### config.mk
export PLATFORM = ihp-sg13g2
export DESIGN_NAME = dmem_xfer
export DESIGN_NICKNAME = d
export VERILOG_FILES = /design/src/rtl/dmem_xfer_pkg.sv /design/src/rtl/dmem_xfer.sv
export SDC_FILE = /design/constraint.sdc
export NUM_CORES = 1
export LEC_CHECK = 0
export CORE_ASPECT_RATIO = 0.7
export CORE_MARGIN = 24
export CORE_UTILIZATION = 55
export CTS_BUF_LIST = sg13g2_buf_8
export CTS_CLUSTER_SIZE = 6
export DETAILED_ROUTE_END_ITERATION = 10
export DONT_BUFFER_PORTS = 1
export PLACE_DENSITY = 0.72
export SLEW_MARGIN = 20
export SYNTH_ARGS = -nofsm -noshare
export SYNTH_HDL_FRONTEND = slang
export SYNTH_SLANG_ARGS = --single-unit
### constraint.sdc
create_clock -name clk -period 1.5 [get_ports clk]
set_clock_uncertainty 0.05 [all_clocks]
set_input_delay 0 -clock clk [delete_from_list [all_inputs] [get_ports clk]]
set_output_delay 0 -clock clk [all_outputs]
set_load 0.005 [all_outputs]
### src/rtl/dmem_xfer_pkg.sv
// Shared types and default widths for the data-memory port controller.
package dmem_xfer_pkg;

    localparam int DEF_AW = 8;
    localparam int DEF_LW = DEF_AW + 1;

    typedef enum logic [1:0] {
        IDLE = 2'd0,
        RD   = 2'd1,
        WR   = 2'd2,
        DONE = 2'd3
    } state_t;

endpackage

### src/rtl/dmem_xfer.sv
// Data-memory port controller: muxes the single memory port between the CPU
// load/store path and a byte-at-a-time block-copy engine.
module dmem_xfer
    import dmem_xfer_pkg::*;
#(
    parameter int AW = DEF_AW,
    parameter int LW = AW + 1
) (
    input  logic          clk,
    input  logic          rst_n,
    input  logic [AW-1:0] cpu_addr,
    input  logic          cpu_rd,
    input  logic          cpu_wr,
    input  logic [7:0]    cpu_wdata,
    output logic [7:0]    cpu_rdata,
    output logic          cpu_stall,
    input  logic          xfer_start,
    input  logic [AW-1:0] xfer_src,
    input  logic [AW-1:0] xfer_dst,
    input  logic [LW-1:0] xfer_len,
    output logic          xfer_busy,
    output logic          xfer_done,
    output logic [AW-1:0] mem_addr,
    output logic          mem_read,
    output logic          mem_write,
    output logic [7:0]    mem_wdata,
    input  logic [7:0]    mem_rdata,
    output state_t        dbgState
);

    // Handshake: a CPU request (cpu_rd/cpu_wr) is accepted in any cycle where
    // cpu_stall=0; while stalled the CPU holds its request unchanged.
    // xfer_start is a single-cycle strobe honoured only in IDLE.

    state_t        state;
    logic [AW-1:0] srcPtr;
    logic [AW-1:0] dstPtr;
    logic [LW-1:0] cnt;
    logic [7:0]    dataBuf;

    always_ff @(posedge clk) begin
        if (!rst_n) begin
            state     <= IDLE;
            srcPtr    <= '0;
            dstPtr    <= '0;
            cnt       <= '0;
            dataBuf   <= '0;
            xfer_busy <= 1'b0;
            xfer_done <= 1'b0;
        end else begin
            xfer_done <= 1'b0;
            case (state)
                IDLE: begin
                    if (xfer_start) begin
                        srcPtr <= xfer_src;
                        dstPtr <= xfer_dst;
                        cnt    <= xfer_len;
                        if (xfer_len != '0) begin
                            state     <= RD;
                            xfer_busy <= 1'b1;
                        end else begin
                            state     <= DONE;
                            xfer_done <= 1'b1;
                        end
                    end
                end
                RD: begin
                    dataBuf <= mem_rdata;
                    srcPtr  <= srcPtr + AW'(1);
                    state   <= WR;
                end
                WR: begin
                    dstPtr <= dstPtr + AW'(1);
                    cnt    <= cnt - LW'(1);
                    if (cnt != LW'(1)) begin
                        state <= RD;
                    end else begin
                        state     <= DONE;
                        xfer_busy <= 1'b0;
                        xfer_done <= 1'b1;
                    end
                end
                default: state <= IDLE;
            endcase
        end
    end

    always_comb begin
        mem_addr  = cpu_addr;
        mem_read  = cpu_rd;
        mem_write = cpu_wr;
        mem_wdata = cpu_wdata;
        cpu_stall = 1'b0;
        case (state)
            RD: begin
                mem_addr  = srcPtr;
                mem_read  = 1'b1;
                mem_write = 1'b0;
                cpu_stall = cpu_rd | cpu_wr;
            end
            WR: begin
                mem_addr  = dstPtr;
                mem_read  = 1'b0;
                mem_write = 1'b1;
                mem_wdata = dataBuf;
                cpu_stall = cpu_rd | cpu_wr;
            end
            DONE: begin
                mem_read  = 1'b0;
                mem_write = 1'b0;
                cpu_stall = cpu_rd | cpu_wr;
            end
            default: ;
        endcase
        // A reset cycle must never commit a write, even mid-copy.
        if (!rst_n) begin
            mem_write = 1'b0;
            cpu_stall = 1'b0;
        end
    end

    assign cpu_rdata = mem_rdata;
    assign dbgState  = state;

endmodule

==> flow_summary.json, run 1 <==
{
  "p_sw_uw": 521.8,
  "drv_fanout": 0,
  "route.vias.total": 2587,
  "die_w_um": 157.1,
  "fin_tns_setup_ns": 0,
  "max_stage_delay_ns": 0.28,
  "grt_usage": 0.08169,
  "post_synth.cell_area_avg_um2": 14.24,
  "syn_to_final_growth_pct": 21.45,
  "clock_sinks": 37,
  "htree_levels": 3,
  "rsz0062_at_grt": "no",
  "powerDensity_nw_per_um2": 461.7,
  "gr-total-overflow": 0,
  "worstSetupPathType": "flop to output port",
  "yosysTopAreaCell": "dfrbpq_1",
  "start_util": 0.5859,
  "ant_nets": 0,
  "worst_slack_ns": 0.1168,
  "final.min_clock_period_ns": 1.383,
  "synth_cell_types": 30,
  "tritoncts": "done",
  "hold_start": "xfer_src[0]",
  "post_route_cells_drive_above_1_share": 0.04229,
  "cts_root_buf": "buf_8",
  "drtPass1Iterations": 4,
  "hpwlAfterDp_um": 8790,
  "grt_pass1_vias": 2583,
  "yosysWarningCount": 1,
  "core.rowCount": 19,
  "end_kind": "output port",
  "diodes": 0,
  "holdPathStages": 3,
  "cts_buffer_depth": 2,
  "synth.ff_latch_count": 37,
  "synth_top_area_frac": 0.3953,
  "maxSlewHeadroom": 0.8755,
  "switching_share": 0.2030,
  "r2r_start": "dbgState[0]",
  "numCtsBuffers": 9,
  "static-leakage-power_nw": 172.3,
  "num-fill-cells": 390,
  "cts_setup_buffers": 0,
  "p_seq_frac": 0.580,
  "cp.required_ns": 1.45,
  "critical_path_buf_inv_count": 2,
  "io_buffers": 0,
  "clk_pin_slew_ns": 0.03,
  "dieArea_um2": 19550,
  "die_y_um": 124.4,
  "synth_cells": 322,
  "internal_power_mw": 2.049,
  "clock_power_share": 0.275,
  "start_kind": "flop",
  "crit_top_cell": "buf_1",
  "syn_area_um2": 4585,
  "drc": 0,
  "post-place-ws_ns": 0.2777,
  "period_share": 0.9221,
  "worstPathMaxFanout": 8,
  "ys_top_cells_by_area": "dfrbpq_1 40%, mux2_1 6.7%, o21ai_1 6.5%, a21oi_1 6.3%, a221oi_1 5.7%",
  "critical_path.slowest_cell": "dfrbpq_1",
  "critPathArrivalTime_ns": 1.33,
  "irDropWorstVdd_v": 0.007844,
  "path_cells": "buf_1 -> nand2b_1 -> buf_1 -> mux2_1",
  "slew_viol_final": 0,
  "routedWlPerCell_um": 29.12,
  "grt_max_degree": 14,
  "insertion_delay_ns": 0.17,
  "via_per_inst": 6.435,
  "r2r_cells": 6,
  "antenna_found_initial": 0,
  "finish.utilization": 0.7116,
  "wl_um": 11710,
  "finalHoldViolations": 0,
  "max_cap_viol_count": 0,
  "setup_viol": 0,
  "power_frac_comb": 0.145,
  "crit_start": "dbgState[0]",
  "grt_pass1_wl_um": 17610,
  "final_nets": 455,
  "status": "finished, final reports clean",
  "core_um2": 7826,
  "worst_pin_slew_ns": 0.3122,
  "cp_top_family": "buffers and inverters",
  "worstHoldPathType": "primary input to flop",
  "crit_cells": 4,
  "ioPinCount": 85,
  "place_congestion": 0.5058,
  "drt_iter0_drc": 189,
  "tap_cells": 0,
  "fmax_mhz": 723.0,
  "yosysSeqAreaShare": 0.3953
}
path summary, 6_finish.rpt:
| check | end | slack [ns] |
|---|---|---|
| worst max-delay path | mem_wdata[5] | 0.12 |
| worst min-delay path | srcPtr[0] | 0.02 |
| worst max register to register | dstPtr[3] | 0.27 |
| worst min register to register | dataBuf[6] | 0.26 |
timing repair:
action,4_1_cts,5_1_grt
endpoints found under the setup margin,0,5
endpoints found under the hold margin,42,0
gates resized for setup,0,2
hold buffers,30,0
area by class of cell:
class	instances	area, um^2	share of cell area
Sequential cell	37	1813	0.3255
Tie cell	37	268.5	0.04822
Multi-Input combinational cell	237	2428	0.4360
Timing Repair Buffer	60	727.6	0.1307
Clock buffer	9	212.3	0.03812
Inverter	19	103.4	0.01857
Clock inverter	3	16.33	0.002933
kinds of logic (layout without fill, tap and decap cells):
| family | Yosys count | after routing | share of synthesized area |
|---|---|---|---|
| other | 1 | 37 | 0.001583 |
| buffers and inverters | 47 | 91 | 0.07361 |
| XOR/XNOR | 1 | 1 | 0.003166 |
| AO/OA/AOI/OAI | 96 | 96 | 0.2200 |
| multiplexers | 17 | 17 | 0.06728 |
| AND/OR/NAND/NOR | 123 | 123 | 0.2390 |
| flip-flops | 37 | 37 | 0.3953 |
power by group through the flow:
| stage | registers (mW) | logic, mW | clock network, mW |
|---|---|---|---|
| finish | 1.49 | 0.374 | 0.707 |
| global route | 1.50 | 0.412 | 0.761 |
| CTS | 1.49 | 0.365 | 0.722 |
| detailed placement | 1.50 | 0.305 | 0 |
| global placement | 1.50 | 0.301 | 0 |
| floorplan | 1.48 | 0.255 | 0 |
cells in the final DEF, fill, tap and decap left out, types with 4 or more instances in the layout:
cell	n
dfrbpq_1	37
nand2b_1	18
mux2_1	17
nand3_1	14
nand2_1	17
nor2_1	29
nor4_1	4
a21oi_1	32
buf_8	10
o21ai_1	33
buf_1	27
a221oi_1	18
inv_1	22
or2_1	4
and2_1	8
nor3_1	8
nand4_1	6
nor2b_1	7
dlygate4sd3_1	30
tiehi	37
a21o_1	7
a22oi_1	5
synthesized netlist by cell type:
master and number:
dfrbpq_1 37, nand2_1 17, nand2b_1 18, nor4_1 4
nor3_1 8, nand3b_1 1, and4_1 1, o21ai_1 33
nor2_1 29, inv_1 19, and2_1 8, nor4_2 2
xnor2_1 1, nand3_1 14, a21oi_2 1, a221oi_1 18
buf_8 1, tiehi 1, buf_4 1, nand4_1 6
mux2_1 17, a22oi_1 5, a21oi_1 32, or3_1 2
a21o_1 7, buf_1 22, buf_2 4, nor2b_1 7
or2_1 4, nor2_2 2
worst min-delay path: stages:
cell and delay, ns:
a22oi_1 0.07, o21ai_1 0.06, and2_1 0.07
flip-flops by register name, summed over array words and instances, names as in the netlist:
register / flops
srcPtr: 8
xfer_done: 1
dbgState: 2
cnt: 9
xfer_busy: 1
dstPtr: 8
dataBuf: 8
routing by layer:
layer | track usage | routed length, um
Metal5 | 0 | 34
Metal4 | 0.002517 | 372
Metal3 | 0.1376 | 5423
Metal2 | 0.1920 | 5876
stage by stage:
stage          hold slack, ns  std cells  cell area (um^2)  power [mW]
3_3_place_gp         -0.04997        358              4832       1.799
2_1_floorplan        0.003456        358              4846       1.730
6_report              0.01548        402              5568       2.571
3_5_place_dp         -0.04997        358              4832       1.804
5_1_grt              0.008610        402              5568       2.671
4_1_cts              0.001956        400              5550       2.575
No activity file was read; power rests on OpenSTA's default activity.
==> inputs of run 2 (changes only) <==
- ABC_AREA: not set -> 1
==> flow_summary.json, run 2 <==
{
  "irDropWorstVdd_v": 0.004159,
  "cp.required_ns": 1.45,
  "tap_cells": 0,
  "antenna_found_initial": 0,
  "post_route_cells_drive_above_1_share": 0.05516,
  "core_um2": 7722,
  "cts.repair.resized": 0,
  "final.min_clock_period_ns": 1.286,
  "ant_nets": 0,
  "synth_compound_area_frac": 0.2267,
  "synth_cell_types": 28,
  "yosysSeqAreaShare": 0.4045,
  "multi_input_area_um2": 2097,
  "crit_top_cell": "buf_1",
  "fmax_mhz": 777.8,
  "setup_viol": 0,
  "finalHoldViolations": 0,
  "slew_viol_final": 0,
  "ys_top_cells_by_area": "dfrbpq_1 40%, a21oi_1 11%, o21ai_1 8.9%, nand2_1 6.6%, nor2_1 5.3%",
  "yosysTopAreaCell": "dfrbpq_1",
  "synth_xor_area_frac": 0.003239,
  "routedWlPerCell_um": 25.64,
  "gr-total-overflow": 0,
  "cp_top_family": "buffers and inverters",
  "path_cells": "inv_4 -> nor2_2 -> buf_1 -> buf_1 -> nor2_1 -> a21oi_1",
  "max_stage_delay_ns": 0.27,
  "largest_reg_flops": 9,
  "die_y_um": 123.5,
  "numCtsBuffers": 9,
  "r2r_start": "dbgState[1]",
  "htree_levels": 3,
  "drtPass1Iterations": 4,
  "r2r_end": "dstPtr[5]",
  "hold_start": "xfer_len[7]",
  "max_cap_viol_count": 0,
  "tritoncts": "done",
  "regToRegSetupSlack_ns": 0.26,
  "via_per_inst": 5.863,
  "synth_flop_cell": "dfrbpq_1",
  "worstPathMaxFanout": 8,
  "num-fill-cells": 409,
  "rsz0062_at_grt": "no",
  "maxSlewHeadroom": 0.8739,
  "drv_fanout": 0,
  "end_kind": "output port",
  "dieArea_um2": 19260,
  "critPathArrivalTime_ns": 1.24,
  "route.vias.total": 2445,
  "syn_area_um2": 4482,
  "synth.ff_latch_count": 37,
  "status": "finished, final reports clean",
  "clk_pin_slew_ns": 0.03,
  "io_buffers": 0,
  "worst_pin_slew_ns": 0.3162,
  "static-leakage-power_nw": 177.6,
  "yosys-top-cells-count": "54 x a21oi_1, 44 x o21ai_1, 41 x nand2_1, 40 x inv_1, 37 x dfrbpq_1",
  "critical_path_buf_inv_count": 3,
  "fin_tns_setup_ns": 0,
  "worstSetupPathType": "flop to output port",
  "synth_mux_area_frac": 0,
  "wl_metal4_um": 511,
  "post_synth.cell_area_avg_um2": 12.99,
  "synth_comb_area_leader": "simple AND/OR/NAND/NOR gates",
  "regArea_um2": 1813,
  "grt_pass1_wl_um": 16190,
  "r2r_cells": 7,
  "syn_to_final_growth_pct": 17.04,
  "yosysWarningCount": 1,
  "finish.utilization": 0.6793,
  "critical_path.slowest_cell": "dfrbpq_1",
  "ioPinCount": 85,
  "cts_buffer_depth": 2,
  "grt_usage": 0.07509,
  "clock_sinks": 37,
  "holdPathStages": 3,
  "powerDensity_nw_per_um2": 480.1,
  "core.rowCount": 19,
  "start_kind": "flop",
  "highest_layer": "Metal4",
  "synth_top_area_frac": 0.4045,
  "worstHoldPathType": "primary input to flop",
  "cts_root_buf": "buf_8",
  "final_nets": 470,
  "place_congestion": 0.4984,
  "period_share": 0.8571,
  "wl_metal3_um": 4870,
  "die_w_um": 155.9,
  "wl_um": 10690,
  "final_common_cell": "a21oi_1",
  "diodes": 0,
  "mostFrequentLayoutCells": "54 x a21oi_1, 44 x o21ai_1, 43 x inv_1",
  "metal2_length_um": 5307,
  "insertion_delay_ns": 0.17,
  "largest-register": "cnt",
  "drt_iter0_drc": 175,
  "grt_max_degree": 25,
  "grt_pass1_vias": 2506,
  "min_to": "cnt[7]",
  "drc": 0,
  "synth-simple-area-share": 0.2381,
  "synth_most_common_cell": "a21oi_1",
  "synth_cells": 345,
  "hpwlAfterDp_um": 8130,
  "start_util": 0.5804
}
==> run 2: timing repair <==
action                                  CTS  global route
endpoints found under the setup margin    0             0
endpoints found under the hold margin    38             0
setup buffers                             0             0
hold buffers                             23             0
==> run 2: routing by layer <==
metal | global-route usage | vias to the layer above
Metal5 | 0 | -
Metal3 | 0.1250 | 66
Metal4 | 0.004881 | 0
Metal1 | - | 1275
Metal2 | 0.1760 | 1104
==> run 2: kinds of logic (layout without fill, tap and decap cells) <==
kind of cell           Yosys count  count (layout)
buffers and inverters           70             106
flip-flops                      37              37
XOR/XNOR                         1               1
other                            1              37
AO/OA/AOI/OAI                  108             108
AND/OR/NAND/NOR                128             128
==> run 2: layout make-up <==
| cell class | instances | area share |
|---|---|---|
| Multi-Input combinational cell | 237 | 0.3999 |
| Clock inverter | 3 | 0.003113 |
| Tie cell | 37 | 0.05119 |
| Inverter | 46 | 0.05327 |
| Clock buffer | 9 | 0.04047 |
| Sequential cell | 37 | 0.3456 |
| Timing Repair Buffer | 48 | 0.1065 |
==> run 2: report_power, final <==
part	internal, mW	switching [mW]	total [mW]
Clock	0.446	0.270	0.716
Sequential	1.43	0.0391	1.47
Combinational	0.129	0.202	0.331
==> run 2: worst max-delay path by stage <==
stage / startpoint / endpoint / slack [ns] / cells past startpoint
final: dbgState[1] / mem_wdata[7] / 0.21 / 6
after global routing: dbgState[1] / mem_wdata[2] / 0.07 / 6
after detailed placement: dbgState[1] / dstPtr[7] / 0.28 / 8
after global placement: dbgState[1] / dstPtr[5] / 0.32 / 7
after floorplan: dbgState[0] / srcPtr[2] / 0.44 / 8
after CTS: dbgState[1] / mem_wdata[2] / 0.19 / 6
==> run 2: worst min-delay path, delay by kind of cell <==
kind	cells	cell delay, ns
AOI/OAI and AO/OA	1	0.06
and+or+nand+nor	2	0.14
==> run 2: metrics by stage <==
step	setup WS, ns	area (um^2)	std cells	total power [mW]	hold slack, ns
final	0.2144	5245	417	2.518	0.01849
after global routing	0.07206	5245	417	2.627	0.01171
after CTS	0.1860	5216	413	2.527	0.01129
after detailed placement	0.2836	4612	378	1.757	-0.04997
after global placement	0.3237	4612	378	1.753	-0.04997
after floorplan	0.4363	4743	381	1.708	0.003456
